**config.mk**
```make
export PLATFORM = ihp-sg13g2
export DESIGN_NAME = ifu_flat
export DESIGN_NICKNAME = d
export VERILOG_FILES = /design/src/rtl/ifu_if.sv /design/src/rtl/ifu.sv /design/src/flat_wrapper.sv
export SDC_FILE = /design/constraint.sdc
export NUM_CORES = 1
export LEC_CHECK = 0
export ABC_AREA = 1
export BUFFER_PORTS_ARGS = -buffer_cell sg13g2_buf_2
export CORE_MARGIN = 18
export CORE_UTILIZATION = 52
export CTS_CLUSTER_SIZE = 8
export DETAILED_ROUTE_END_ITERATION = 8
export PLACE_DENSITY = 0.94
export SLEW_MARGIN = 0
export SYNTH_ARGS = -nofsm -noshare
export SYNTH_HDL_FRONTEND = slang
export SYNTH_SLANG_ARGS = --single-unit
export TNS_END_PERCENT = 50
```
**constraint.sdc**
```tcl
create_clock -name clk -period 2.93 [get_ports clk]
set_clock_uncertainty 0.15 [all_clocks]
set_input_delay 0.1465 -clock clk [delete_from_list [all_inputs] [get_ports clk]]
set_output_delay 0.1465 -clock clk [all_outputs]
set_load 0.02 [all_outputs]
```
**src/rtl/ifu_if.sv**
```systemverilog
// Fetch-unit bus: control-unit PC select, instruction memory, A bus and branch trace port.
interface ifu_if;
  logic [1:0]  ps_in;
  logic        il_in;
  logic [15:0] imem_data_in;
  logic [15:0] a_in;
  logic [15:0] pc_out;
  logic [15:0] ins_out;
  logic [31:0] icount_out;
  logic        trace_rd_in;
  logic        trace_valid_out;
  logic [15:0] trace_data_out;
  logic        trace_ovf_out;

  modport master (
    output ps_in, il_in, imem_data_in, a_in, trace_rd_in,
    input  pc_out, ins_out, icount_out, trace_valid_out, trace_data_out, trace_ovf_out
  );

  modport slave (
    input  ps_in, il_in, imem_data_in, a_in, trace_rd_in,
    output pc_out, ins_out, icount_out, trace_valid_out, trace_data_out, trace_ovf_out
  );
endinterface

```
**src/rtl/ifu.sv**
```systemverilog
// Instruction fetch unit: PC sequencing, instruction register, fetch counter.
// Optional 4-deep branch-source trace FIFO built when IFU_TRACE_EN is defined.
module ifu #(
  parameter logic [15:0] PC_RST = 16'h0000
) (
  input  logic clk,
  input  logic rst_n,
  ifu_if.slave bus
);
  localparam int unsigned DATA_W = 16;
  localparam int unsigned CNT_W  = 32;
  localparam int unsigned OFF_W  = 6;

  logic [DATA_W-1:0] pc_q, pc_nxt;
  logic [DATA_W-1:0] ins_q;
  logic [CNT_W-1:0]  icnt_q;
  logic [OFF_W-1:0]  br_off;
  logic [DATA_W-1:0] br_off_sx;

  // Branch offset comes from the instruction held before any load this cycle
  assign br_off    = {ins_q[8:6], ins_q[2:0]};
  assign br_off_sx = {{(DATA_W-OFF_W){br_off[OFF_W-1]}}, br_off};

  always_comb begin
    pc_nxt = pc_q;
    unique case (bus.ps_in)
      2'b01:   pc_nxt = pc_q + DATA_W'(1);
      2'b10:   pc_nxt = pc_q + br_off_sx;
      2'b11:   pc_nxt = bus.a_in;
      default: pc_nxt = pc_q;
    endcase
  end

  always_ff @(posedge clk or negedge rst_n) begin
    if (!rst_n) begin
      pc_q   <= PC_RST;
      ins_q  <= '0;
      icnt_q <= '0;
    end else begin
      pc_q <= pc_nxt;
      if (bus.il_in) begin
        ins_q <= bus.imem_data_in;
        if (icnt_q != '1) icnt_q <= icnt_q + CNT_W'(1);
      end
    end
  end

  assign bus.pc_out     = pc_q;
  assign bus.ins_out    = ins_q;
  assign bus.icount_out = icnt_q;

`ifdef IFU_TRACE_EN
  localparam int unsigned TRACE_DEPTH = 4;
  localparam int unsigned TCNT_W      = 3;
  localparam int unsigned TIDX_W      = 2;

  // Shift queue: entry 0 is oldest, slots at or above the count are kept zero
  logic [DATA_W-1:0] tq_q   [TRACE_DEPTH];
  logic [DATA_W-1:0] tq_nxt [TRACE_DEPTH];
  logic [TCNT_W-1:0] tcnt_q, tcnt_nxt;
  logic [TIDX_W-1:0] widx;
  logic              ovf_q, ovf_nxt;
  logic              tvalid_q;
  logic              push, pop, full;

  always_comb begin
    tq_nxt   = tq_q;
    tcnt_nxt = tcnt_q;
    ovf_nxt  = ovf_q;
    widx     = '0;
    push     = bus.ps_in[1];
    pop      = bus.trace_rd_in && (tcnt_q != '0);
    full     = (tcnt_q == TCNT_W'(TRACE_DEPTH));

    if (pop || (push && full)) begin
      tq_nxt[0] = tq_q[1];
      tq_nxt[1] = tq_q[2];
      tq_nxt[2] = tq_q[3];
      tq_nxt[3] = '0;
    end

    if (push) begin
      if (pop) begin
        widx = TIDX_W'(tcnt_q - TCNT_W'(1));
      end else if (full) begin
        widx    = TIDX_W'(TRACE_DEPTH - 1);
        ovf_nxt = 1'b1;
      end else begin
        widx     = TIDX_W'(tcnt_q);
        tcnt_nxt = tcnt_q + TCNT_W'(1);
      end
      tq_nxt[widx] = pc_q;
    end else if (pop) begin
      tcnt_nxt = tcnt_q - TCNT_W'(1);
    end
  end

  always_ff @(posedge clk or negedge rst_n) begin
    if (!rst_n) begin
      tq_q     <= '{default: '0};
      tcnt_q   <= '0;
      ovf_q    <= 1'b0;
      tvalid_q <= 1'b0;
    end else begin
      tq_q     <= tq_nxt;
      tcnt_q   <= tcnt_nxt;
      ovf_q    <= ovf_nxt;
      tvalid_q <= (tcnt_nxt != '0);
    end
  end

  assign bus.trace_valid_out = tvalid_q;
  assign bus.trace_data_out  = tq_q[0];
  assign bus.trace_ovf_out   = ovf_q;
`else
  logic unused_trace_rd;
  assign unused_trace_rd     = bus.trace_rd_in;
  assign bus.trace_valid_out = 1'b0;
  assign bus.trace_data_out  = '0;
  assign bus.trace_ovf_out   = 1'b0;
`endif

endmodule

```
**src/flat_wrapper.sv**
```systemverilog
// flat-port wrapper written by rule: the top's interface ports become plain ports
module ifu_flat 
#(
  parameter logic [15:0] PC_RST = 16'h0000
)
  (clk, rst_n, bus_ps_in, bus_il_in, bus_imem_data_in, bus_a_in, bus_trace_rd_in, bus_pc_out, bus_ins_out, bus_icount_out, bus_trace_valid_out, bus_trace_data_out, bus_trace_ovf_out);
  ifu_if bus_i ();
  input  logic clk;
  input  logic rst_n;
  input wire logic [$bits(bus_i.ps_in)-1:0] bus_ps_in;
  input wire logic [$bits(bus_i.il_in)-1:0] bus_il_in;
  input wire logic [$bits(bus_i.imem_data_in)-1:0] bus_imem_data_in;
  input wire logic [$bits(bus_i.a_in)-1:0] bus_a_in;
  input wire logic [$bits(bus_i.trace_rd_in)-1:0] bus_trace_rd_in;
  output wire logic [$bits(bus_i.pc_out)-1:0] bus_pc_out;
  output wire logic [$bits(bus_i.ins_out)-1:0] bus_ins_out;
  output wire logic [$bits(bus_i.icount_out)-1:0] bus_icount_out;
  output wire logic [$bits(bus_i.trace_valid_out)-1:0] bus_trace_valid_out;
  output wire logic [$bits(bus_i.trace_data_out)-1:0] bus_trace_data_out;
  output wire logic [$bits(bus_i.trace_ovf_out)-1:0] bus_trace_ovf_out;
  assign bus_i.ps_in = bus_ps_in;
  assign bus_i.il_in = bus_il_in;
  assign bus_i.imem_data_in = bus_imem_data_in;
  assign bus_i.a_in = bus_a_in;
  assign bus_i.trace_rd_in = bus_trace_rd_in;
  assign bus_pc_out = bus_i.pc_out;
  assign bus_ins_out = bus_i.ins_out;
  assign bus_icount_out = bus_i.icount_out;
  assign bus_trace_valid_out = bus_i.trace_valid_out;
  assign bus_trace_data_out = bus_i.trace_data_out;
  assign bus_trace_ovf_out = bus_i.trace_ovf_out;
  ifu #(.PC_RST(PC_RST)) u_core (.clk(clk), .rst_n(rst_n), .bus(bus_i));
endmodule
```
; Word-level counts from Yosys, hierarchy flattened
; Index checks and enable logic that the tools add are counted.
[classes]
n_eq_ne = 4
n_mux = 1
addsub = 3
reduce_logical = 2
[ops]
columns = cell, count
row1 = $pmux W16 S3, 1
row2 = $add A32 B1 Y32 const B, 1
row3 = $ne A32 B32 Y1 const B, 1
row4 = $add A16 B1 Y16 const B, 1
row5 = $add A16 B16 Y16, 1
row6 = $eq A2 B2 Y1 const B, 2
row7 = $reduce_bool A3 Y1, 1
row8 = $eq A2 B1 Y1 const B, 1
row9 = $reduce_and A2 Y1, 1
[totals]
in_bits = 38
output_inout_bits = 82
elab_cells = 13
reg_bits = 64

; Logic depth before layout (Yosys ltp)
; Gate-level depths: netlist (run 1).
[logic_depth]
depth_word = 2
ltp_mapped = 26
depth_no_buf = 26

; Least setup slack after synthesis (run 1)
; No wires, ideal clock.
[synth_timing]
path_type = register to register
start = reg u_core.icnt_q[0], in the netlist u_core.bus.icount_out[0]
end = reg u_core.icnt_q[30], in the netlist u_core.bus.icount_out[30]
setup_ps = 125
slack_ps = 593
t_arrival_ps = 2063
n_path_buf = 0
synth_period_minus_slack_ps = 2337
required_time_ps = 2655
stages_incl_launch_ff = 27
cell_sequence = dfrbpq_1 nand3_1 nor2b_2 nand2_2 nor2b_2 nand2_2 nor2b_2 nand2_2 nor2b_2 nand2_2 nor2_2 nand2_2 nor2_2 nand2_2 nor2b_2 nand2_2 nor2_2 nand2_2 nor2b_2 nand2_2 nor2_2 nand2_2 nor2b_2 nand2_2 nor3_2 nand2_2 xnor2_1
[synth_between]
elab_chain_len = 2
word_cells_on_any_way = 3
cone_classes = 1 x add/sub / 1 x eq/ne / 1 x reduce/logical
[synth_lines]
columns = item, line
row1 = start: declaration, ifu.sv:16  ; logic [CNT_W-1:0] icnt_q;
row2 = start signal: assignment, ifu.sv:43  ; if (icnt_q != '1) icnt_q <= icnt_q + CNT_W'(1);
row3 = "parallel branches: the longest is 2 deep, another holds $add A32 B1 Y32", -
; Several ways; the timed one is not identified.
; A chain may end at the register's enable or synchronous reset.

; Worst setup path in the final report (run 1)
[layout_timing]
start = reg u_core.icnt_q[0], in the netlist u_core.bus.icount_out[0]
end = reg u_core.icnt_q[15], in the netlist u_core.bus.icount_out[15]
; The elaborated chain is that of the path after synthesis.

==> results of run 1 <==
-- critical path, delay by kind of cell, from the launching register on --
family | cells | cell delay [ps]
and+or+nand+nor | 21 | 1630
buffers and inverters | 2 | 240
AOI/OAI and AO/OA | 1 | 150
DFF | 1 | 230
xor gates and xnor gates | 1 | 100
-- Yosys cell counts (all sizes together) --
cell type | instances | area share
a22oi | 3 | 0.0053
and4 | 1 | 0.0024
o21ai | 36 | 0.053
nand2 | 54 | 0.071
buf | 24 | 0.029
xnor2 | 31 | 0.073
a21o | 12 | 0.025
nand3 | 16 | 0.024
nand2b | 2 | 0.0030
nor3 | 3 | 0.0056
xor2 | 13 | 0.031
mux2 | 15 | 0.044
a221oi | 1 | 0.0024
a21oi | 14 | 0.022
dfrbpq | 64 | 0.51
nor4 | 1 | 0.0018
nand4 | 2 | 0.0035
nor2b | 14 | 0.025
inv | 31 | 0.028
tielo | 1 | 0.0012
nor2 | 33 | 0.042
-- repair_timing --
action / 4_1_cts / 5_1_grt
endpoints found under the hold margin: 38 / 0
hold buffers: 42 / 0
setup buffers: 0 / 7
endpoints found under the setup margin: 0 / 5
-- stage by stage --
| step | power (uW) | instances | setup slack [ps] | hold WS, ps |
|---|---|---|---|---|
| finish | 2730 | 551 | 325 | 132 |
| global route | 2850 | 551 | -3.67 | 141 |
| CTS | 2720 | 544 | 307 | 123 |
| detailed placement | 2020 | 485 | 310 | 132 |
| global placement | 1990 | 485 | 485 | 125 |
| floorplan | 1810 | 388 | 593 | 93.5 |
-- worst min-delay path by stage --
stage                                                 end  slack (ps)  depth (start not counted)
floorplan            u_core.bus.icount_out[0]$_DFFE_PN0P_          90                          0
global placement    u_core.bus.icount_out[15]$_DFFE_PN0P_         120                          1
detailed placement   u_core.bus.icount_out[9]$_DFFE_PN0P_         130                          1
CTS                      u_core.bus.pc_out[1]$_DFFE_PN0P_         120                          5
global route             u_core.bus.pc_out[8]$_DFFE_PN0P_         140                          5
finish                   u_core.bus.pc_out[8]$_DFFE_PN0P_         130                          5
-- power by group through the flow --
stage          clock network [uW]  logic (uW)  registers [uW]
4_1_cts                       655         612            1460
2_1_floorplan                   0         279            1530
3_5_place_dp                    0         559            1470
3_3_place_gp                    0         537            1460
6_report                      646         624            1460
5_1_grt                       697         675            1470
-- final cells by class --
type                    count  share of cell area
multi-input cells         251               0.321
inverters                  31              0.0206
repair buffers            170               0.217
tie cells                  18              0.0158
clock buffers              17              0.0473
flip-flops and latches     64               0.378
-- state kept, by name (all words and copies together), names as in the netlist --
name                   cells
u_core.bus.pc_out         16
u_core.bus.icount_out     32
u_core.bus.ins_out        16
-- logic make-up (layout without fill, tap and decap cells) --
| logic type | after synthesis | after routing |
|---|---|---|
| simple gates | 126 | 126 |
| compound gates | 66 | 66 |
| flops | 64 | 64 |
| buf+inv | 55 | 218 |
| xor+xnor | 44 | 44 |
| mux | 15 | 15 |
| other cells | 1 | 18 |
-- routing by layer --
| layer | GRT usage | vias to the layer above | wire length, um |
|---|---|---|---|
| Metal5 | 0 | - | 0 |
| Metal4 | 0.00372 | 0 | 783 |
| Metal3 | 0.123 | 145 | 5270 |
| Metal1 | - | 1592 | - |
| Metal2 | 0.269 | 1401 | 8320 |
==> impl_metrics.csv, run 1 <==
group,metric,value,unit
clocking,h-tree-depth,4,
layout,layout.cells.most_common_list,"buf_2, dfrbpq_1, nand2_1, dlygate4sd3_1, o21ai_1",
synth,yosys.area_share.simple,0.177,
sta,worst_pin_slew,272,ps
routing,vias,3138,
synth,yosysWarnings,1,
clocking,cts.reportedPaths.clkPinSlew,30,ps
grt,track_usage,0.0941,
layout,antenna_cells,0,
layout,fin_util,0.722,
pwr,p_int,2060,uW
placement,gp_congestion,0.530,
pwr,pwr-share-comb,0.229,
synth,synth_xor_area_frac,0.104,
floorplan,die_h,145,um
sta,finalCritPeriodShare,0.889,
synth,synth_area_per_cell,16.6,um^2
sta,finalSetupViolations,0,
synth,synth_comb_area_leader,"simple AND/OR/NAND/NOR gates",
pwr,switching_share,0.247,
pwr,clkPwrFrac,0.237,
synth,synth_cells,371,
critical_path,critPathLaunchType,"flip-flop",
clocking,cts_resized,0,
critical_path,crit_start,"u_core.bus.icount_out[0]$_DFFE_PN0P_",
clocking,ctsRootBufferMaster,"buf_4",
floorplan,start_util,0.536,
sta,final_hold_viol_count,0,
routing,wirelength,14400,um
critical_path,cp_common_cell,"nand2_2",
grt,grt_pass1_wl,22300,um
critical_path,crit_end,"u_core.bus.icount_out[15]$_DFFE_PN0P_",
outcome,violations,"max-fanout violations",
pwr,p_per_area,329,nW/um^2
sta,drv_fanout,1,
critical_path,critPathMaxFanout,7,
layout,final-seq-area,3140,um^2
placement,dp_hpwl,10300,um
grt,grt_pass1_vias,3142,
synth,synth-seq-cells,64,
outcome,status,"finished with violations",
floorplan,io_pins,120,
floorplan,num_rows,28,
job,max_cap_viol_count,0,
worst_hold_path,hp-start,"bus_ps_in[1]",
pwr,power_switching,673,uW
clocking,cts.sinks,64,
layout,nets,591,
layout,final_area,8280,um^2
clocking,cts_tree,"done",
critical_path,cp.arrival,2660,ps
floorplan,fp.coreArea,11500,um^2
layout,fill_cells,478,
grt,antenna_found_initial,0,
pwr,p_leak,0.273,uW
layout,drive_gt1_frac,0.261,
layout,final_common_cell,"buf_2",
clocking,cts_buffers,17,
clocking,clockBufferDepth,2,
routing,route.detailed.wl_per_inst,26.1,um
critical_path,critical-path-max-stage-delay,230,ps
layout,multi_input_area,2660,um^2
routing,dr.pass1.iters,4,
critical_path,r2r-start,"u_core.bus.icount_out[0]$_DFFE_PN0P_",
synth,synthDistinctLibCells,28,
routing,antenna_left,0,
critical_path,rr_endpoint,"u_core.bus.icount_out[15]$_DFFE_PN0P_",
worst_hold_path,min_path_type,"in -> reg",
routing,drt_iter0_drc,270,
synth,synth-compound-area-share,0.107,
critical_path,crit_slowest_cell,"dfrbpq_1",
synth,yosys-mux-area-fraction,0.0443,
floorplan,die_w,145,um
critical_path,path_class,"reg -> reg",
pwr,seqPwrFrac,0.535,
sta,fmax,384,MHz
placement,numPortBuffers,100,
routing,route.detailed.drc,0,
grt,grt_max_degree,17,
sta,setup_tns,0,ps
grt,grt_overflow,0,
routing,post_drt_via_cell_ratio,5.70,
floorplan,dieArea,20900,um^2
clocking,clock_latency,330,ps
synth,seq_area_frac_synth,0.510,
critical_path,required,2990,ps
sta,maxSlewHeadroom,0.892,
sta,drv_slew,0,
placement,place_area,7160,um^2
pwr,ir_drop,0.00498,V
floorplan,nWellTaps,0,
layout,areaGrowthSynthToFinish,34.7,%
sta,post-route-min-period,2610,ps
critical_path,r2r_cells,25,
critical_path,rrSetupSlack,320,ps
synth,syn-cell-area,6150,um^2
critical_path,worst_setup_path_end_kind,"flip-flop",
(Power assumes the default switching activity.)
==> run 2, diff against run 1 <==
CORE_MARGIN = 20   (was 18)
SLEW_MARGIN = unset   (was 0)
==> run 2 against run 1 <==
Against the previous run: the run still ends with max-fanout violations unresolved; design area fell by 1.1%; highest routed layer is now Metal5; clock power barely moved; critical endpoint is now u_core.bus.icount_out[1]$_DFFE_PN0P_; non-clock buffer count fell by 9.
==> impl_metrics.csv, run 2 (synthesized netlist as in run 1, its figures left out) <==
group,metric,value,unit
routing,post_drt_via_cell_ratio,5.55,
floorplan,die_h,149,um
outcome,violations,"max-fanout violations",
sta,drv_slew,0,
layout,antenna_cells,0,
placement,dp_hpwl,10300,um
routing,route.detailed.drc,0,
routing,dr.pass1.iters,4,
floorplan,start_util,0.536,
grt,grt_max_degree,17,
routing,route.detailed.wl_per_inst,26.5,um
floorplan,io_pins,120,
layout,final_common_cell,"buf_2",
clocking,cts_resized,0,
worst_hold_path,hp-start,"bus_ps_in[0]",
layout,largest_register_ff_count,32,
pwr,p_per_area,332,nW/um^2
critical_path,path_class,"reg -> reg",
floorplan,die_w,149,um
pwr,p_leak,0.271,uW
grt,grt_pass1_wl,21400,um
sta,worst_pin_slew,271,ps
placement,gp_congestion,0.526,
job,max_cap_viol_count,0,
layout,layout.cells.most_common_list,"buf_2, dfrbpq_1, nand2_1, dlygate4sd3_1, o21ai_1",
sta,drv_fanout,1,
clocking,clock_latency,320,ps
critical_path,cp.arrival,2700,ps
routing,antenna_left,0,
grt,grt_overflow,0,
clocking,cts_tree,"done",
critical_path,critPathLaunchType,"flip-flop",
critical_path,r2r-start,"u_core.bus.icount_out[1]$_DFFE_PN0P_",
floorplan,fp.coreArea,11500,um^2
clocking,h-tree-depth,4,
routing,vias,3006,
grt,antenna_found_initial,0,
layout,drive_gt1_frac,0.266,
clocking,cts.reportedPaths.clkPinSlew,30,ps
layout,fill_cells,505,
clocking,cts.sinks,64,
grt,track_usage,0.0884,
sta,final_hold_viol_count,0,
sta,finalCritPeriodShare,0.909,
clocking,ctsRootBufferMaster,"buf_4",
sta,worst_slack,266,ps
sta,post-route-min-period,2660,ps
critical_path,critPathMaxFanout,6,
floorplan,num_rows,28,
sta,setup_tns,0,ps
clocking,clockBufferDepth,2,
critical_path,crit_start,"u_core.bus.icount_out[1]$_DFFE_PN0P_",
critical_path,required,2970,ps
layout,fin_util,0.713,
placement,numPortBuffers,100,
sta,rsz0062_at_grt,"false",
routing,wirelength,14400,um
pwr,finalPower,2720,uW
worst_hold_path,min_path_type,"in -> reg",
floorplan,nWellTaps,0,
layout,areaGrowthSynthToFinish,33.2,%
placement,preCtsSetupSlack,323,ps
pwr,ir_drop,0.00345,V
layout,nets,582,
outcome,status,"finished with violations",
sta,finalSetupViolations,0,
critical_path,worst_setup_path_end_kind,"flip-flop",
grt,grt_pass1_vias,3004,
clocking,cts_buffers,17,
sta,fmax,375,MHz
sta,maxSlewHeadroom,0.892,
routing,drt_iter0_drc,197,
floorplan,dieArea,22100,um^2
run 2: cell count changes in the layout (fill, tap and decap cells not counted):
cell / delta
buf_1: -6
dlygate4sd3_1: -3
run 2: power by group:
group / total (uW) / switching (uW) / internal [uW]
combinational: 614 / 342 / 272
sequential: 1460 / 99.7 / 1360
clock: 646 / 236 / 410
run 2: metrics by stage:
step | cell area [um^2] | instances | hold slack, ps
detailed placement | 7160 | 486 | 135
floorplan | 6270 | 388 | 93.5
global route | 8190 | 542 | 27.9
global placement | 7160 | 486 | 125
finish | 8190 | 542 | 39.6
CTS | 8190 | 542 | 6.12
run 2: worst max-delay path, cell delays in order, from the launching register on:
cell and delay [ps]:
dfrbpq_1 240, nand3_1 140, nor2b_2 90, nand2_2 70, nor2b_2 70, nand2_2 70
nor2b_2 70, nand2_2 60, nor2b_2 70, nand2_2 60, nor2_2 70, nand2_2 70
nor2_2 70, nand2_2 60, nor2b_2 70, nand2_2 60, nor2_2 80, nand2_2 70
nor2b_2 100, nand2_2 70, nor2b_1 110, a21oi_2 110, buf_1 150, buf_1 160
nand2_1 80, xnor2_1 100
run 2: cell type report:
class	count	area (um^2)	share of cell area
clock buffer	17	392	0.0478
inverter	31	171	0.0208
multi-input combinational	251	2660	0.325
sequential	64	3140	0.383
tie	18	131	0.0159
timing repair buffer	161	1700	0.208
run 2: path summary, 6_finish.rpt:
check                                                        end  slack (ps)  cells past startpoint
max                         u_core.bus.icount_out[1]$_DFFE_PN0P_         270                     25
min                             u_core.bus.pc_out[4]$_DFFE_PN0P_          40                      4
max reg2reg                 u_core.bus.icount_out[1]$_DFFE_PN0P_         270                     25
min reg2reg                u_core.bus.icount_out[19]$_DFFE_PN0P_         140                      1
max in group asynchronous   u_core.bus.icount_out[1]$_DFFE_PN0P_        1710                      5
min in group asynchronous  u_core.bus.icount_out[20]$_DFFE_PN0P_         250                      2
run 2: what timing repair did:
action | CTS | global route
setup buffers | 0 | 0
endpoints found under the hold margin | 37 | 0
hold buffers | 39 | 0
run 2: metal layers:
layer / vias to the layer above / GRT usage / wire [um]
Metal1: 1572 / - / -
Metal3: 74 / 0.116 / 5560
Metal2: 1358 / 0.256 / 8410
Metal5: - / 0 / 10
Metal4: 2 / 0 / 370
==> run 3, diff against run 2 <==
BUFFER_PORTS_ARGS = -buffer_cell sg13g2_buf_4   (was -buffer_cell sg13g2_buf_2)
==> run 3 against run 2 <==
Against the previous run: the flow still finishes with violations (max-fanout violations); hold slack better by 1.9 ps; sequential share of layout area fell by 2.5 points; global-route usage rose by 0.75 points; utilization grew 5.0 points; count of clock-buffer cells in the layout is the same; setup slack gained 17 ps; clock power grew 1%; die area unchanged; largest power group unchanged.
==> impl_metrics.csv, run 3 (synthesized netlist as in run 1, its figures left out) <==
group,metric,value,unit
floorplan,die_h,149,um
placement,gp_congestion,0.518,
critical_path,required,2970,ps
routing,wirelength,15400,um
layout,fin_util,0.764,
outcome,status,"finished with violations",
routing,wl_metal4,1150,um
sta,finalSetupViolations,0,
layout,layout.cells.most_common_list,"buf_4, dfrbpq_1, nand2_1, dlygate4sd3_1, o21ai_1",
pwr,p_leak,0.263,uW
pwr,finalPower,2820,uW
layout,drive_gt1_frac,0.266,
floorplan,nWellTaps,0,
layout,antenna_cells,0,
routing,wl_metal3,5720,um
pwr,p_per_area,322,nW/um^2
routing,antenna_left,0,
sta,post-route-min-period,2650,ps
floorplan,io_pins,120,
critical_path,critPathLaunchType,"flip-flop",
grt,track_usage,0.0959,
pwr,ir_drop,0.00397,V
clocking,cts.reportedPaths.clkPinSlew,30,ps
layout,nets,585,
floorplan,fp.coreArea,11500,um^2
grt,grt_pass1_vias,3148,
layout,largest_register_ff_count,32,
clocking,h-tree-depth,4,
routing,vias,3218,
grt,grt_overflow,0,
critical_path,cp.arrival,2690,ps
sta,maxSlewHeadroom,0.893,
critical_path,r2r-start,"u_core.bus.icount_out[0]$_DFFE_PN0P_",
outcome,violations,"max-fanout violations",
sta,worst_pin_slew,268,ps
clocking,cts.sinks,64,
sta,drv_fanout,1,
sta,rsz0062_at_grt,"false",
floorplan,start_util,0.536,
layout,fill_cells,419,
routing,wl_metal2,8490,um
sta,drv_slew,0,
critical_path,path_class,"reg -> reg",
routing,drt_iter0_drc,194,
floorplan,num_rows,28,
routing,route.detailed.drc,0,
clocking,cts_tree,"done",
sta,final_hold_viol_count,0,
sta,holdWs,41.5,ps
layout,final_common_cell,"buf_4",
routing,dr.pass1.iters,4,
clocking,clock_latency,330,ps
sta,finalCritPeriodShare,0.904,
critical_path,r2r_cells,25,
critical_path,rrSetupSlack,280,ps
routing,route.detailed.wl_per_inst,28.2,um
sta,setup_tns,0,ps
grt,grt_max_degree,17,
clocking,cts_buffers,17,
worst_hold_path,min_path_type,"in -> async",
clocking,clockBufferDepth,2,
floorplan,die_w,149,um
critical_path,critPathMaxFanout,8,
critical_path,worst_setup_path_end_kind,"flip-flop",
routing,post_drt_via_cell_ratio,5.90,
clocking,ctsRootBufferMaster,"buf_4",
floorplan,dieArea,22100,um^2
critical_path,rr_endpoint,"u_core.bus.icount_out[1]$_DFFE_PN0P_",
placement,dp_hpwl,10800,um
layout,areaGrowthSynthToFinish,42.6,%
grt,grt_pass1_wl,23000,um
sta,fmax,378,MHz
critical_path,crit_start,"u_core.bus.icount_out[0]$_DFFE_PN0P_",
grt,antenna_found_initial,0,
placement,numPortBuffers,100,
clocking,post-cts-setup-buffers,0,
job,max_cap_viol_count,0,
[run 3: cell count changes in the layout (fill, tap and decap cells not counted), sizes merged]
cell         delta
dlygate4sd3     +1
buf             +2
[run 3: final cells by class]
| cell class | instances | area (um^2) | area share |
|---|---|---|---|
| flip-flops and latches | 64 | 3140 | 0.358 |
| multi-input cells | 251 | 2660 | 0.303 |
| repair buffers | 164 | 2280 | 0.260 |
| clock buffers | 17 | 392 | 0.0447 |
| inverters | 31 | 171 | 0.0194 |
| tie cells | 18 | 131 | 0.0149 |
[run 3: routing by layer]
layer,global-route usage,vias to the layer above,share of wire
Metal5,0,-,0.00059
Metal1,-,1578,-
Metal4,0.00552,2,0.075
Metal3,0.125,172,0.37
Metal2,0.273,1466,0.55
[run 3: metrics by stage]
| stage | std cells | instance area [um^2] | worst slack (ps) |
|---|---|---|---|
| after detailed placement | 488 | 7720 | 265 |
| after global routing | 545 | 8770 | 28.9 |
| after floorplan | 388 | 6270 | 593 |
| final | 545 | 8770 | 282 |
| after global placement | 488 | 7720 | 478 |
| after CTS | 545 | 8770 | 229 |
[run 3: how the worst max path moves through the flow]
| stage | end | cells past startpoint |
|---|---|---|
| floorplan | u_core.bus.icount_out[30]$_DFFE_PN0P_ | 26 |
| finish | u_core.bus.icount_out[1]$_DFFE_PN0P_ | 25 |
| detailed placement | u_core.bus.icount_out[1]$_DFFE_PN0P_ | 25 |
| global route | u_core.bus.icount_out[1]$_DFFE_PN0P_ | 25 |
| CTS | u_core.bus.icount_out[1]$_DFFE_PN0P_ | 25 |
| global placement | u_core.bus.icount_out[8]$_DFFE_PN0P_ | 25 |
[run 3: power breakdown]
| group | total (uW) | internal, uW | switching [uW] |
|---|---|---|---|
| Combinational | 702 | 353 | 348 |
| Clock | 653 | 410 | 242 |
| Sequential | 1470 | 1360 | 106 |
[run 3: worst max-delay path, stage by stage, from the launching register on]
cell and delay, ps:
dfrbpq_1 230, nand3_1 140, nor2b_2 90, nand2_2 70, nor2b_2 70, nand2_2 70, nor2b_2 80, nand2_2 70
nor2b_2 70, nand2_2 70, nor2_2 70, nand2_2 70, nor2_2 80, nand2_2 70, nor2b_2 70, nand2_2 70
nor2_2 70, nand2_2 60, nor2b_2 100, nand2_2 80, nor2b_1 110, a21oi_2 100, buf_2 140, buf_1 150
nand2_1 60, xnor2_1 90
[run 3: repair_timing]
item	4_1_cts	5_1_grt
endpoints found under the hold margin	34	0
hold buffers	40	0
gates resized for setup	0	1
endpoints found under the setup margin	0	6
